## config.mk

```make
export PLATFORM = ihp-sg13g2
export DESIGN_NAME = masked_bv8_gamma_flat
export DESIGN_NICKNAME = d
export VERILOG_FILES = /design/src/rtl/masked_bv8_gamma_pkg.sv /design/src/rtl/masked_bv8_gamma_if.sv /design/src/rtl/masked_hpc3_bv4_mul.sv /design/src/rtl/masked_bv8_gamma.sv /design/src/flat_wrapper.sv
export SDC_FILE = /design/constraint.sdc
export NUM_CORES = 1
export LEC_CHECK = 0
export BUFFER_PORTS_ARGS = -buffer_cell sg13g2_buf_2
export CAP_MARGIN = 20
export CORE_MARGIN = 20
export CORE_UTILIZATION = 50
export DETAILED_ROUTE_END_ITERATION = 8
export MAX_ROUTING_LAYER = Metal4
export PLACE_DENSITY = 0.72
export RECOVER_POWER = 25
export SETUP_SLACK_MARGIN = 0.2
export SLEW_MARGIN = 5
export SYNTH_ARGS = -nofsm -noshare
export SYNTH_HDL_FRONTEND = slang
export SYNTH_SLANG_ARGS = --single-unit
```

## constraint.sdc

```tcl
create_clock -name in_clock -period 2.6 [get_ports in_clock]
set_input_delay 0.13 -clock in_clock [delete_from_list [all_inputs] [get_ports in_clock]]
set_output_delay 0.13 -clock in_clock [all_outputs]
set_load 0.1 [all_outputs]
```

## src/rtl/masked_bv8_gamma_pkg.sv

```systemverilog
`default_nettype none
// masked_bv8_gamma_pkg: GF(2^4) tower arithmetic, share/randomness sizing and latencies
// for the masked Gamma stage of the S-box inverter.
package masked_bv8_gamma_pkg;

  typedef logic [3:0] bv4_t;
  typedef logic [7:0] bv8_t;

  // GF(2^4) = GF(2^2)[y]/(y^2+y+z), GF(2^2) = GF(2)[z]/(z^2+z+1); nu is the GF(2^8) scaling constant.
  localparam bv4_t NU = 4'h8;

  localparam int GAMMA_LATENCY   = 1;
  localparam int X_ALIGN_LATENCY = 3;

  function automatic int num_quad(input int n);
    return n * (n - 1) / 2;
  endfunction

  function automatic int masked_bv8_gamma_randoms(input int n);
    return 8 * num_quad(n);
  endfunction

  // Linear index of the unordered share pair {a,b}, a != b.
  function automatic int pair_idx(input int a, input int b, input int n);
    int lo;
    int hi;
    lo = (a < b) ? a : b;
    hi = (a < b) ? b : a;
    return lo * n - lo * (lo + 1) / 2 + hi - lo - 1;
  endfunction

  function automatic logic [1:0] bv2_mul(input logic [1:0] a, input logic [1:0] b);
    logic hh;
    hh = a[1] & b[1];
    return {hh ^ (a[1] & b[0]) ^ (a[0] & b[1]), hh ^ (a[0] & b[0])};
  endfunction

  function automatic logic [1:0] bv2_mul_z(input logic [1:0] a);
    return {a[1] ^ a[0], a[1]};
  endfunction

  function automatic bv4_t bv4_mul(input bv4_t a, input bv4_t b);
    logic [1:0] hh;
    hh = bv2_mul(a[3:2], b[3:2]);
    return {hh ^ bv2_mul(a[3:2], b[1:0]) ^ bv2_mul(a[1:0], b[3:2]),
            bv2_mul_z(hh) ^ bv2_mul(a[1:0], b[1:0])};
  endfunction

  function automatic bv4_t bv4_sq_scl(input bv4_t a);
    return bv4_mul(NU, bv4_mul(a, a));
  endfunction

endpackage
`default_nettype wire

```

## src/rtl/masked_bv8_gamma_if.sv

```systemverilog
`default_nettype none
// masked_bv8_gamma_if: masked input/Gamma/xh-xl bundle between a producer and masked_bv8_gamma.
interface masked_bv8_gamma_if #(
  parameter int NUM_SHARES = 2
);
  import masked_bv8_gamma_pkg::*;

  localparam int NUM_RANDOM = masked_bv8_gamma_randoms(NUM_SHARES);

  bv8_t [NUM_SHARES-1:0]  in_x;
  logic                   in_valid;
  logic [NUM_RANDOM-1:0]  in_random;
  bv4_t [NUM_SHARES-1:0]  out_gamma;
  logic                   out_gamma_valid;
  bv4_t [NUM_SHARES-1:0]  out_xh;
  bv4_t [NUM_SHARES-1:0]  out_xl;
  logic                   out_x_valid;

  modport master (
    output in_x, in_valid, in_random,
    input  out_gamma, out_gamma_valid, out_xh, out_xl, out_x_valid
  );

  modport slave (
    input  in_x, in_valid, in_random,
    output out_gamma, out_gamma_valid, out_xh, out_xl, out_x_valid
  );

endinterface
`default_nettype wire

```

## src/rtl/masked_hpc3_bv4_mul.sv

```systemverilog
`default_nettype none
// masked_hpc3_bv4_mul: one-cycle HPC3-style masked GF(2^4) multiplier, out_c = in_a * in_b (shared).
module masked_hpc3_bv4_mul
  import masked_bv8_gamma_pkg::*;
#(
  parameter int NUM_SHARES = 2
) (
  input  logic                              in_clock,
  input  logic                              in_reset,
  input  bv4_t [NUM_SHARES-1:0]             in_a,
  input  bv4_t [NUM_SHARES-1:0]             in_b,
  input  logic [4*num_quad(NUM_SHARES)-1:0] in_r,
  input  logic [4*num_quad(NUM_SHARES)-1:0] in_p,
  output bv4_t [NUM_SHARES-1:0]             out_c
);
  localparam int NUM_TERMS = 2 * NUM_SHARES - 1;

  for (genvar i = 0; i < NUM_SHARES; i++) begin : g_share
    bv4_t term_d [NUM_TERMS];
    bv4_t term_q [NUM_TERMS];
    bv4_t acc;
    bv4_t rnd;
    bv4_t msk;
    int   slot;

    // Slot 0 holds the inner product; each foreign share j owns a pair of slots whose r terms cancel.
    always_comb begin
      slot   = 0;
      rnd    = '0;
      msk    = '0;
      term_d = '{default: '0};
      term_d[0] = bv4_mul(in_a[i], in_b[i]);
      for (int j = 0; j < NUM_SHARES; j++) begin
        if (j != i) begin
          slot = (j < i) ? 2 * j + 1 : 2 * j - 1;
          rnd  = in_r[4*pair_idx(i, j, NUM_SHARES) +: 4];
          msk  = in_p[4*pair_idx(i, j, NUM_SHARES) +: 4];
          term_d[slot]     = bv4_mul(in_a[i], in_b[j] ^ rnd) ^ msk;
          term_d[slot + 1] = bv4_mul(in_a[i] ^ 4'h1, rnd) ^ msk;
        end
      end
    end

    always_ff @(posedge in_clock) begin
      if (in_reset) begin
        for (int k = 0; k < NUM_TERMS; k++) term_q[k] <= '0;
      end else begin
        for (int k = 0; k < NUM_TERMS; k++) term_q[k] <= term_d[k];
      end
    end

    always_comb begin
      acc = term_q[0];
      for (int k = 1; k < NUM_TERMS; k++) acc = acc ^ term_q[k];
    end

    assign out_c[i] = acc;
  end

endmodule
`default_nettype wire

```

## src/rtl/masked_bv8_gamma.sv

```systemverilog
`default_nettype none
// masked_bv8_gamma: masked Gamma = xh*xl ^ nu*(xh^xl)^2 (1 cycle) plus delay-aligned xh/xl.
// MASKED_BV8_GAMMA_DELAY_EN builds the 3-stage xh/xl line; otherwise xh/xl leave at t1 with Gamma.
module masked_bv8_gamma
  import masked_bv8_gamma_pkg::*;
#(
  parameter int NUM_SHARES = 2
) (
  input  logic              in_clock,
  input  logic              in_reset,
  masked_bv8_gamma_if.slave bus
);
  localparam int NUM_QUAD = num_quad(NUM_SHARES);

`ifdef MASKED_BV8_GAMMA_DELAY_EN
  localparam int X_STAGES = X_ALIGN_LATENCY;
`else
  localparam int X_STAGES = GAMMA_LATENCY;
`endif

  bv4_t [NUM_SHARES-1:0] xh;
  bv4_t [NUM_SHARES-1:0] xl;
  bv4_t [NUM_SHARES-1:0] prod;
  bv4_t [NUM_SHARES-1:0] s_d;
  bv4_t [NUM_SHARES-1:0] s_q;
  bv4_t [NUM_SHARES-1:0] xh_q [X_STAGES];
  bv4_t [NUM_SHARES-1:0] xl_q [X_STAGES];
  logic [X_STAGES-1:0]   v_q;

  for (genvar i = 0; i < NUM_SHARES; i++) begin : g_split
    assign xh[i]            = bus.in_x[i][7:4];
    assign xl[i]            = bus.in_x[i][3:0];
    assign s_d[i]           = bv4_sq_scl(xh[i] ^ xl[i]);
    assign bus.out_gamma[i] = prod[i] ^ s_q[i];
  end

  masked_hpc3_bv4_mul #(
    .NUM_SHARES (NUM_SHARES)
  ) u_mul (
    .in_clock (in_clock),
    .in_reset (in_reset),
    .in_a     (xh),
    .in_b     (xl),
    .in_r     (bus.in_random[4*NUM_QUAD-1:0]),
    .in_p     (bus.in_random[8*NUM_QUAD-1:4*NUM_QUAD]),
    .out_c    (prod)
  );

  always_ff @(posedge in_clock) begin
    if (in_reset) begin
      s_q <= '0;
      v_q <= '0;
      for (int k = 0; k < X_STAGES; k++) begin
        xh_q[k] <= '0;
        xl_q[k] <= '0;
      end
    end else begin
      s_q     <= s_d;
      v_q[0]  <= bus.in_valid;
      xh_q[0] <= xh;
      xl_q[0] <= xl;
      for (int k = 1; k < X_STAGES; k++) begin
        v_q[k]  <= v_q[k-1];
        xh_q[k] <= xh_q[k-1];
        xl_q[k] <= xl_q[k-1];
      end
    end
  end

  assign bus.out_gamma_valid = v_q[0];
  assign bus.out_x_valid     = v_q[X_STAGES-1];
  assign bus.out_xh          = xh_q[X_STAGES-1];
  assign bus.out_xl          = xl_q[X_STAGES-1];

endmodule
`default_nettype wire

```

## src/flat_wrapper.sv

```systemverilog
// flat-port wrapper written by rule: the top's interface ports become plain ports
module masked_bv8_gamma_flat import masked_bv8_gamma_pkg::*;
#(
  parameter int NUM_SHARES = 2
)
  (in_clock, in_reset, bus_in_x, bus_in_valid, bus_in_random, bus_out_gamma, bus_out_gamma_valid, bus_out_xh, bus_out_xl, bus_out_x_valid);
  masked_bv8_gamma_if #(.NUM_SHARES(NUM_SHARES)) bus_i ();
  input  logic in_clock;
  input  logic in_reset;
  input wire logic [$bits(bus_i.in_x)-1:0] bus_in_x;
  input wire logic [$bits(bus_i.in_valid)-1:0] bus_in_valid;
  input wire logic [$bits(bus_i.in_random)-1:0] bus_in_random;
  output wire logic [$bits(bus_i.out_gamma)-1:0] bus_out_gamma;
  output wire logic [$bits(bus_i.out_gamma_valid)-1:0] bus_out_gamma_valid;
  output wire logic [$bits(bus_i.out_xh)-1:0] bus_out_xh;
  output wire logic [$bits(bus_i.out_xl)-1:0] bus_out_xl;
  output wire logic [$bits(bus_i.out_x_valid)-1:0] bus_out_x_valid;
  assign bus_i.in_x = bus_in_x;
  assign bus_i.in_valid = bus_in_valid;
  assign bus_i.in_random = bus_in_random;
  assign bus_out_gamma = bus_i.out_gamma;
  assign bus_out_gamma_valid = bus_i.out_gamma_valid;
  assign bus_out_xh = bus_i.out_xh;
  assign bus_out_xl = bus_i.out_xl;
  assign bus_out_x_valid = bus_i.out_x_valid;
  masked_bv8_gamma #(.NUM_SHARES(NUM_SHARES)) u_core (.in_clock(in_clock), .in_reset(in_reset), .bus(bus_i));
endmodule
```

# Word level (Yosys, flattened, before mapping)
# Memories as Yosys holds them, arrays and structs flattened.
# Cells that the tools add are included.
[classes]
n_reduce_logical = 2
bitwise = 264
muxes = 13
[ops]
columns = ["op", "count"]
rows = [
  ["$and 1x1->1", 108],
  ["$xor 1x1->1", 108],
  ["$xor 4x4->4", 14],
  ["$xor 2x2->2", 26],
  ["$mux 4", 6],
  ["$mux 8", 2],
  ["$reduce_or 8->1", 2],
  ["$or 1x1->1", 6],
  ["$mux 1", 5],
  ["$not 1->1", 2],
]
[totals]
register_bits = 9
ram_bits = 40
input_bits = 27
word_cells = 286
memories = 4
[memory_table]
columns = ["name", "depth", "width", "read_ports", "rd_ports_with_merged_regs", "write_ports", "line", "rtl"]
rows = [
  ["u_core.u_mul.g_share[0].term_q", 3, 4, 3, 0, 3, "masked_hpc3_bv4_mul.sv:20", "bv4_t term_q [NUM_TERMS];"],
  ["u_core.u_mul.g_share[1].term_q", 3, 4, 3, 0, 3, "masked_hpc3_bv4_mul.sv:20", ""],
  ["u_core.xh_q", 1, 8, 1, 0, 1, "masked_bv8_gamma.sv:26", "bv4_t [NUM_SHARES-1:0] xh_q [X_STAGES];"],
  ["u_core.xl_q", 1, 8, 1, 0, 1, "masked_bv8_gamma.sv:27", "bv4_t [NUM_SHARES-1:0] xl_q [X_STAGES];"],
]

# Longest topological paths before layout
# Gate-level depths: netlist (run 1).
[logic_depth]
ltp_word = 8
depth_mapped = 8
ltp_nobuf = 6

# Cells and area by module
# From an unflattened synthesis (run 1), not the netlist that was laid out.
[unflattened]
hier_cells = 438
hier_area_um2 = 6748.5
[modules_own_cells]
columns = ["module", "n_inst", "area_each_um2", "cells_per_inst"]
rows = [
  ["masked_hpc3_bv4_mul", 1, 4925.0, 359],
  ["masked_bv8_gamma", 1, 1823.5, 79],
]

# Least setup slack after synthesis (run 1)
# Ideal clock, no wire load.
[synth_timing]
kind = "input-to-reg"
from = "in bus_in_x[13]"
to = "mem u_core.u_mul.g_share[1].term_q[0][7] in the netlist's numbering"
cell_stages = 7
path_buffers = 1
arrival_ns = 0.982
setup_ns = 0.124
slack_ns = 1.495
cell_sequence = "buf_2 xnor2_1 mux2_1 a221oi_1 xor2_1 xnor2_1 nor2_1"
[synth_rtl]
columns = ["element", "line", "rtl"]
rows = [
  ["start, declared", "flat_wrapper.sv:10", "input wire logic [$bits(bus_i.in_x)-1:0] bus_in_x;"],
  ["end, declared", "masked_hpc3_bv4_mul.sv:20", ""],
]

==> results.cfg, run 1 <==
[global_routing]
gr-usage-metal3 = 0.1131
grt_max_degree = 9
grt_use_total = 0.09285
grt_antenna_before_repair = 0
busiest_layer = Metal2
grt_pass1_wl_um = 18710
use_metal2 = 0.1592
use_metal4 = 0
grt_overflow = 0
grt_pass1_vias = 3151

[power]
clkPwrFrac = 0.134
seq_power_share = 0.504
netSwitchingFraction = 0.3291
power_density_nw_per_um2 = 298.3
switchingPower_mw = 0.7475
p_leak_nw = 380.6
pwr-share-comb = 0.362
internal_power_mw = 1.523
max-vdd-ir-drop_mv = 4.361

[critical_path]
cp-end-kind = flop
cp.arrival_ns = 1.38
crit_path_cell_trace = buf_2 > buf_1 > buf_1 > xnor2_1 > and2_1 > a221oi_1 > xor2_1 > xnor2_1 > nor2_2
critPathMaxStageDelay_ns = 0.23
critPathLaunchType = primary input
cpMaxStageDelayCell = xnor2_1
cp_max_fo = 8
path_class = in -> reg
path_delay_family = XOR/XNOR gates
path_buf_inv = 3
required_ns = 2.73

[layout]
final_nets = 581
areaGrowthSynthToFinish_pct = 12.37
drive_gt1_frac = 0.1020
antenna_cells = 0
design_area_um2 = 7613
fillers = 754

[drt]
drtIter0Drc = 216
dr.pass1.iters = 4
ant_nets = 0
num_vias = 3015
vias_per_cell = 5.394
wl_per_cell_um = 21.01
route.detailed.drc = 0
drt-total-wl_um = 11750

[synth]
ys_seq_elements = 49
synth-main-ff-cell = dfrbpq_1
synth_cells = 442
synth_area_um2 = 6775
yosys-top-cells-area = dfrbpq_1, xnor2_1, xor2_1, mux2_1, a22oi_1
ys_warn_count = 3
yosysMostFrequentCell = xnor2_1
synth_top_area_frac = 0.3544
yosysSeqAreaShare = 0.3544
yosysTopAreaCell = dfrbpq_1
postSynthAreaPerCell_um2 = 15.33
synth_top_cells_by_count = xnor2_1, dfrbpq_1, xor2_1
synth_cell_type_count = 25

[sta]
grt_setup_unrepaired = no
post-route-min-period_ns = 1.253
fin_crit_sh = 0.4818
tightest_slew_ns = 0.3282
maxSlewViolCount = 0
tns_ns = 0
fmax_mhz = 798.3
hold_ws_ns = 0.04150
setup_viol = 0
max_slew_margin = 0.8691
hold_viol = 0
drv_fanout = 0

[floorplan]
coreArea_um2 = 13170
num_rows = 30
initial_utilization = 0.5143
die_area_um2 = 24460
io_pins = 53
fp.dieH_um = 156.4
nWellTaps = 0
die_w_um = 156.4

[clocking]
clkSinkCount = 49
cts_max_level = 3
clock_path_buffers = 2
clockRootBuffer = buf_4
cts_setup_buffers = 0
cts_resized = 0
cts_tree = done
postCtsHoldBufs = 0
clkTransAtPathRegs_ns = 0.05
numCtsBuffers = 9

[placed_design]
place_area_um2 = 7454
hpwlAfterDp_um = 9509
portBuffers = 52
gp_congestion = 0.6172

[worst_hold_path]
hold_class = in -> reg

[run_status]
status = completed

[flow_run]
drv_cap = 0
==> flip-flops by register name, indices dropped and copies added (netlist names) <==
register	count
u_core.u_mul.g_share.term_q	24
u_core.xh_q	8
u_core.s_q	8
u_core.bus.out_gamma_valid	1
u_core.xl_q	8
==> cells in the final DEF (no fill, tap or decap), types with 8 or more instances in the layout <==
master     n
a21oi_1   10
a22oi_1   28
and2_1    10
buf_1     48
buf_2     47
buf_4      9
dfrbpq_1  49
inv_1      8
mux2_1    19
nand2_1   34
nand2b_1  31
nor2_1    36
nor2b_1   24
o21ai_1   30
tiehi     49
xnor2_1   74
xor2_1    38
==> power groups by stage <==
stage	logic [mW]	registers [mW]	clock network, mW
floorplan	0.634	1.20	0
global placement	0.816	1.16	0
global route	0.876	1.15	0.343
detailed placement	0.824	1.16	0
finish	0.821	1.14	0.305
CTS	0.826	1.15	0.320
==> cell type report <==
class	instances	area, um^2	area share
Clock inverter	7	38.10	0.005005
Sequential cell	49	2400	0.3153
Tie cell	49	355.6	0.04671
Clock buffer	9	130.6	0.01716
Multi-Input combinational cell	349	3908	0.5133
Inverter	1	5.443	0.0007150
Timing Repair Buffer	95	774.7	0.1018
==> routing by layer <==
layer   part of all wire  vias to the layer above  routed length (um)
Metal5                 0                        -                   0
Metal4             0.013                        0                 150
Metal3              0.48                       30                5580
Metal2              0.51                     1334                6015
Metal1                 -                     1651                   -
==> cell families (layout without fill, tap and decap cells) <==
| logic type | count (synthesis) | after routing | synth area share |
|---|---|---|---|
| and+or+nand+nor | 143 | 143 | 0.1733 |
| other | 1 | 49 | 0.001071 |
| AOI/OAI and AO/OA | 75 | 75 | 0.1126 |
| xor gates and xnor gates | 112 | 112 | 0.2400 |
| muxes | 19 | 19 | 0.05089 |
| DFF | 49 | 49 | 0.3544 |
| buffers and inverters | 43 | 112 | 0.06777 |
==> per-stage QoR <==
stage | power [mW] | util | instances | setup WS [ns]
finish | 2.271 | 0.5780 | 559 | 1.347
global route | 2.368 | 0.5780 | 559 | 1.246
CTS | 2.292 | 0.5787 | 559 | 1.376
detailed placement | 1.983 | 0.5658 | 543 | 1.118
global placement | 1.974 | 0.5658 | 543 | 1.169
floorplan | 1.833 | - | 490 | 1.495
==> path summary, 6_finish.rpt <==
check / startpoint / to / slack, ns / cells past startpoint
setup / recovery: bus_in_random[3] / u_core.u_mul.g_share[0].term_q[0][7] / 1.35 / 9
hold / removal: in_reset / u_core.xh_q[0][4] / 0.04 / 2
Power figures use the tool's default switching activity.
==> inputs of run 2 (changes only) <==
--- a/config.mk
+++ b/config.mk
@@ -5,6 +5,7 @@
 export SDC_FILE = /design/constraint.sdc
 export NUM_CORES = 1
 export LEC_CHECK = 0
+export ABC_AREA = 1
 export BUFFER_PORTS_ARGS = -buffer_cell sg13g2_buf_2
 export CAP_MARGIN = 20
 export CORE_MARGIN = 20
==> constraint.sdc (replaced) <==
create_clock -name in_clock -period 1.2 [get_ports in_clock]
set_input_delay 0.06 -clock in_clock [delete_from_list [all_inputs] [get_ports in_clock]]
set_output_delay 0.06 -clock in_clock [all_outputs]
set_load 0.1 [all_outputs]
==> run 2 against run 1 <==
Net effect: worst setup slack lost 1.1 ns; total power rose by 120%; global-route usage rose by 1.1 points; area after synthesis up 5.2%; cell area is 4.7% higher; synthesized cell count increased by 20%; clock power up 120%; hold slack better by 0.017 ns; critical endpoint is now bus_out_gamma[0]; via count is 15% higher; final cell count increased by 17%; largest power group unchanged; sequential cell count unchanged; utilization increased by 1.2 points.
==> results.cfg, run 2 <==
[run_status]
status = completed

[sta]
grt_setup_unrepaired = no
post-route-min-period_ns = 0.9260
maxSlewViolCount = 0
tns_ns = 0
setup_viol = 0
fmax_mhz = 1080
fin_crit_sh = 0.7716
max_slew_margin = 0.8978
drv_fanout = 0
hold_viol = 0
tightest_slew_ns = 0.2563
hold_ws_ns = 0.05881

[synth]
yosys-top-cells-area = dfrbpq_1, xnor2_1, nand2_1, nor2_1, xor2_1
synth_top_cells_by_count = nand2_1, xnor2_1, nor2_1
synth_cells = 530
synth_top_area_frac = 0.3367
yosysSeqAreaShare = 0.3367
ys_warn_count = 3
synth-main-ff-cell = dfrbpq_1
synth_cell_type_count = 25
yosysMostFrequentCell = nand2_1
yosysTopAreaCell = dfrbpq_1
ys_seq_elements = 49
synth_area_um2 = 7129
postSynthAreaPerCell_um2 = 13.45

[critical_path]
critPathLaunchType = flop
cp.arrival_ns = 0.87
cp-end-kind = output port
cpMaxStageDelayCell = buf_2
cp_max_fo = 1
crit_path_cell_trace = xor2_1 > xnor2_1 > buf_2
path_buf_inv = 1
path_class = reg -> out
path_delay_family = buffers and inverters
critPathMaxStageDelay_ns = 0.23
required_ns = 1.14

[placed_design]
hpwlAfterDp_um = 11350
portBuffers = 52
gp_congestion = 0.6531

[drt]
num_vias = 3459
wl_per_cell_um = 21.05
drt-total-wl_um = 13720
ant_nets = 0
route.detailed.drc = 0
dr.pass1.iters = 4
drtIter0Drc = 259
vias_per_cell = 5.305

[layout]
multi_input_area_um2 = 4026
layout_common_cells = nand2_1, xnor2_1, nor2_1
fillers = 800
top_register = u_core.u_mul.g_share.term_q
antenna_cells = 0
areaGrowthSynthToFinish_pct = 11.78
final_common_cell = nand2_1
largest_reg_flops = 24
final_nets = 674
drive_gt1_frac = 0.1334
seqCellArea_um2 = 2400

[clocking]
clkSinkCount = 49
numCtsBuffers = 9
cts_max_level = 3
clockRootBuffer = buf_4
clock_path_buffers = 2
cts_tree = done
clkTransAtPathRegs_ns = 0.05

[floorplan]
die_area_um2 = 25410
initial_utilization = 0.5281
num_rows = 30
io_pins = 53
fp.dieH_um = 159.4
coreArea_um2 = 13500
nWellTaps = 0
die_w_um = 159.4

[global_routing]
grt_pass1_wl_um = 21920
grt_overflow = 0
grt_pass1_vias = 3514
gr-usage-metal3 = 0.1218
grt_max_degree = 9
grt_use_total = 0.1038
busiest_layer = Metal2
grt_antenna_before_repair = 0
use_metal4 = 0.0007119
use_metal2 = 0.1833

[worst_hold_path]
hold_class = in -> reg

[power]
p_leak_nw = 374.2
power_density_nw_per_um2 = 631.0
max-vdd-ir-drop_mv = 12.22

[flow_run]
drv_cap = 0
run 2: path summary, 6_finish.rpt:
check,startpoint,to,slack [ns],cells past startpoint
max,u_core.u_mul.g_share[0].term_q[0][0],bus_out_gamma[0],0.27,3
min,bus_in_x[2],u_core.xl_q[0][2],0.06,2
run 2: final cells by class:
type	count	share of cell area
clock buffers	9	0.01639
clock inverters	7	0.004781
inverters	39	0.02960
multi-input cells	411	0.5052
flip-flops and latches	49	0.3012
tie cells	49	0.04463
repair buffers	88	0.09813
run 2: stage by stage:
step	util	cell area, um^2	worst slack, ns	total power [mW]	instances
floorplan	-	7477	0.2280	4.010	578
global placement	0.5723	7726	0.09122	4.326	632
detailed placement	0.5723	7726	0.05781	4.350	632
CTS	0.5872	7927	0.2281	5.015	650
global route	0.5903	7969	0.1946	5.261	652
finish	0.5903	7969	0.2740	5.028	652
run 2: what timing repair did:
action                                  CTS  global route
hold endpoints to repair                  1             1
endpoints found under the setup margin    0             6
hold buffers                              2             1
setup buffers                             0             1
gates resized for setup                   0             5
run 2: kinds of logic (layout without fill, tap and decap cells):
logic type | count (synthesis) | count (layout) | synth area share
and+or+nand+nor | 245 | 245 | 0.2718
buffers and inverters | 69 | 143 | 0.09748
AOI/OAI and AO/OA | 59 | 59 | 0.07508
DFF | 49 | 49 | 0.3367
xor gates and xnor gates | 107 | 107 | 0.2179
other | 1 | 49 | 0.001018
run 2: power by group:
group          internal (mW)  switching (mW)
Clock                  0.294           0.362
Sequential              2.44          0.0461
Combinational          0.598            1.29
run 2: per-layer routing:
metal / up-vias / wire (um)
Metal1: 1850 / -
Metal2: 1529 / 6836
Metal3: 80 / 6346
Metal4: 0 / 541
Metal5: - / 0
==> inputs of run 3 (changes only) <==
--- a/config.mk
+++ b/config.mk
@@ -5,14 +5,14 @@
 export SDC_FILE = /design/constraint.sdc
 export NUM_CORES = 1
 export LEC_CHECK = 0
-export ABC_AREA = 1
+export ABC_AREA = 0
 export BUFFER_PORTS_ARGS = -buffer_cell sg13g2_buf_2
 export CAP_MARGIN = 20
 export CORE_MARGIN = 20
 export CORE_UTILIZATION = 50
 export DETAILED_ROUTE_END_ITERATION = 8
 export MAX_ROUTING_LAYER = Metal4
-export PLACE_DENSITY = 0.72
+export PLACE_DENSITY = 0.75
 export RECOVER_POWER = 25
 export SETUP_SLACK_MARGIN = 0.2
 export SLEW_MARGIN = 5
==> constraint.sdc (replaced) <==
create_clock -name in_clock -period 0.83 [get_ports in_clock]
set_input_delay 0.0415 -clock in_clock [delete_from_list [all_inputs] [get_ports in_clock]]
set_output_delay 0.0415 -clock in_clock [all_outputs]
set_load 0.1 [all_outputs]
==> run 3 against run 2 <==
Net effect: the run now ends with negative setup slack unresolved; combinational power increased by 85%; first-iteration DRC count shrank 12%; routed wire length increased by 12%; hold slack improved by 0.012 ns; final cell count grew 1.8%; critical path type unchanged; critical endpoint is now bus_out_gamma[2].
==> results.cfg, run 3 (synthesized netlist as in run 1, its figures left out) <==
[sta]
post-route-min-period_ns = 0.8513
fmax_mhz = 1175
grt_setup_unrepaired = yes
hold_viol = 0
maxSlewViolCount = 0
fin_crit_sh = 1.026
tightest_slew_ns = 0.2113
tns_ns = -0.06535
drv_fanout = 0
worst_slack_ns = -0.02130
max_slew_margin = 0.9157
setup_viol = 7

[power]
pwr-share-comb = 0.435
p_leak_nw = 308.1
internal_power_mw = 5.505
power_density_nw_per_um2 = 816.8
switchingPower_mw = 2.538
max-vdd-ir-drop_mv = 9.837
seq_power_share = 0.447
clkPwrFrac = 0.117
netSwitchingFraction = 0.3155

[layout]
antenna_cells = 0
largest_reg_flops = 24
areaGrowthSynthToFinish_pct = 45.34
multi_input_area_um2 = 3995
fin_util = 0.7475
top_register = u_core.u_mul.g_share.term_q
layout_common_cells = buf_1, xnor2_1, buf_8
final_nets = 686
drive_gt1_frac = 0.2184
final_common_cell = buf_1
final_cells = 664
fillers = 543
seqCellArea_um2 = 2406

[drt]
num_vias = 3628
route.detailed.drc = 0
drt-total-wl_um = 15360
drtIter0Drc = 228
ant_nets = 0
vias_per_cell = 5.464
dr.pass1.iters = 4
wl_per_cell_um = 23.14

[placed_design]
place_ws_ns = -0.2813
gp_congestion = 0.6388
dp.cells = 612
hpwlAfterDp_um = 10610
portBuffers = 52

[critical_path]
cp_max_fo = 1
path_class = reg -> out
required_ns = 0.79
critPathLaunchType = flop
cp.arrival_ns = 0.81
cp-end-kind = output port

[floorplan]
initial_utilization = 0.5143
io_pins = 53
coreArea_um2 = 13170
die_area_um2 = 24460
fp.dieH_um = 156.4
nWellTaps = 0
num_rows = 30
die_w_um = 156.4

[clocking]
cts_tree = done
cts_max_level = 3
clkSinkCount = 49
numCtsBuffers = 9
clockRootBuffer = buf_4
clkTransAtPathRegs_ns = 0.05
clock_path_buffers = 2

[flow_run]
drv_cap = 0

[global_routing]
grt_use_total = 0.1087
grt_pass1_vias = 3502
grt_max_degree = 9
grt_overflow = 0
grt_antenna_before_repair = 0
grt_pass1_wl_um = 22120

[worst_hold_path]
hold_class = in -> reg

[run_status]
status = finished, violations left
failed_checks = negative setup slack
[run 3: cell count changes in the layout (fill, tap and decap cells not counted), moves of 19 or more]
cell / previous run / this run
a22oi_1: 0 / 28
buf_8: 0 / 56
buf_1: 36 / 86
inv_1: 35 / 8
nand2b_1: 6 / 28
nand3_1: 23 / 0
mux2_1: 0 / 19
nand2_1: 118 / 26
nor2_1: 61 / 33
[run 3: path summary, 6_finish.rpt]
kind | startpoint | end | slack (ns) | depth (start not counted)
hold / removal | bus_in_x[2] | u_core.xl_q[0][2] | 0.07 | 3
setup / recovery | u_core.u_mul.g_share[0].term_q[0][10] | bus_out_gamma[2] | -0.02 | 3
[run 3: power groups by stage]
stage	combinational, mW	clock (mW)	sequential (mW)
3_5_place_dp	2.75	0	3.63
6_report	3.50	0.942	3.60
3_3_place_gp	2.71	0	3.62
5_1_grt	3.69	1.04	3.61
2_1_floorplan	2.13	0	3.76
4_1_cts	3.32	0.962	3.59
[run 3: cell type report]
| cell class | instances | share of cell area |
|---|---|---|
| timing repair buffer | 200 | 0.2961 |
| clock inverter | 7 | 0.003870 |
| multi-input combinational | 349 | 0.4057 |
| clock buffer | 9 | 0.01327 |
| tie | 49 | 0.03612 |
| sequential | 49 | 0.2443 |
| inverter | 1 | 0.0005528 |
[run 3: critical path, stage by stage (launching register included)]
cell      delay (ns)
dfrbpq_1        0.19
xor2_1          0.12
xnor2_1         0.13
buf_8           0.14
[run 3: timing repair]
action | in CTS | in global routing
gates resized for setup | 109 | 67
endpoints found under the setup margin | 55 | 48
pin swaps | 57 | 67
hold buffers | 1 | 0
endpoints found under the hold margin | 1 | 0
setup buffers | 19 | 16
[run 3: per-stage QoR]
step           hold WS, ns  power, mW  instance area (um^2)
2_1_floorplan       0.1316      5.888                  7755
3_3_place_gp        0.1989      6.336                  8130
3_5_place_dp        0.2030      6.380                  8130
4_1_cts           0.005392      7.871                  9253
5_1_grt            0.05522      8.339                  9847
6_report           0.07058      8.043                  9847
[run 3: metal layers]
metal | wire length [um] | track usage | part of all wire | up-vias
Metal2 | 8320 | 0.2011 | 0.54 | 1624
Metal5 | 0 | - | 0 | -
Metal4 | 731 | 0.001519 | 0.048 | 0
Metal1 | - | - | - | 1875
Metal3 | 6311 | 0.1200 | 0.41 | 129
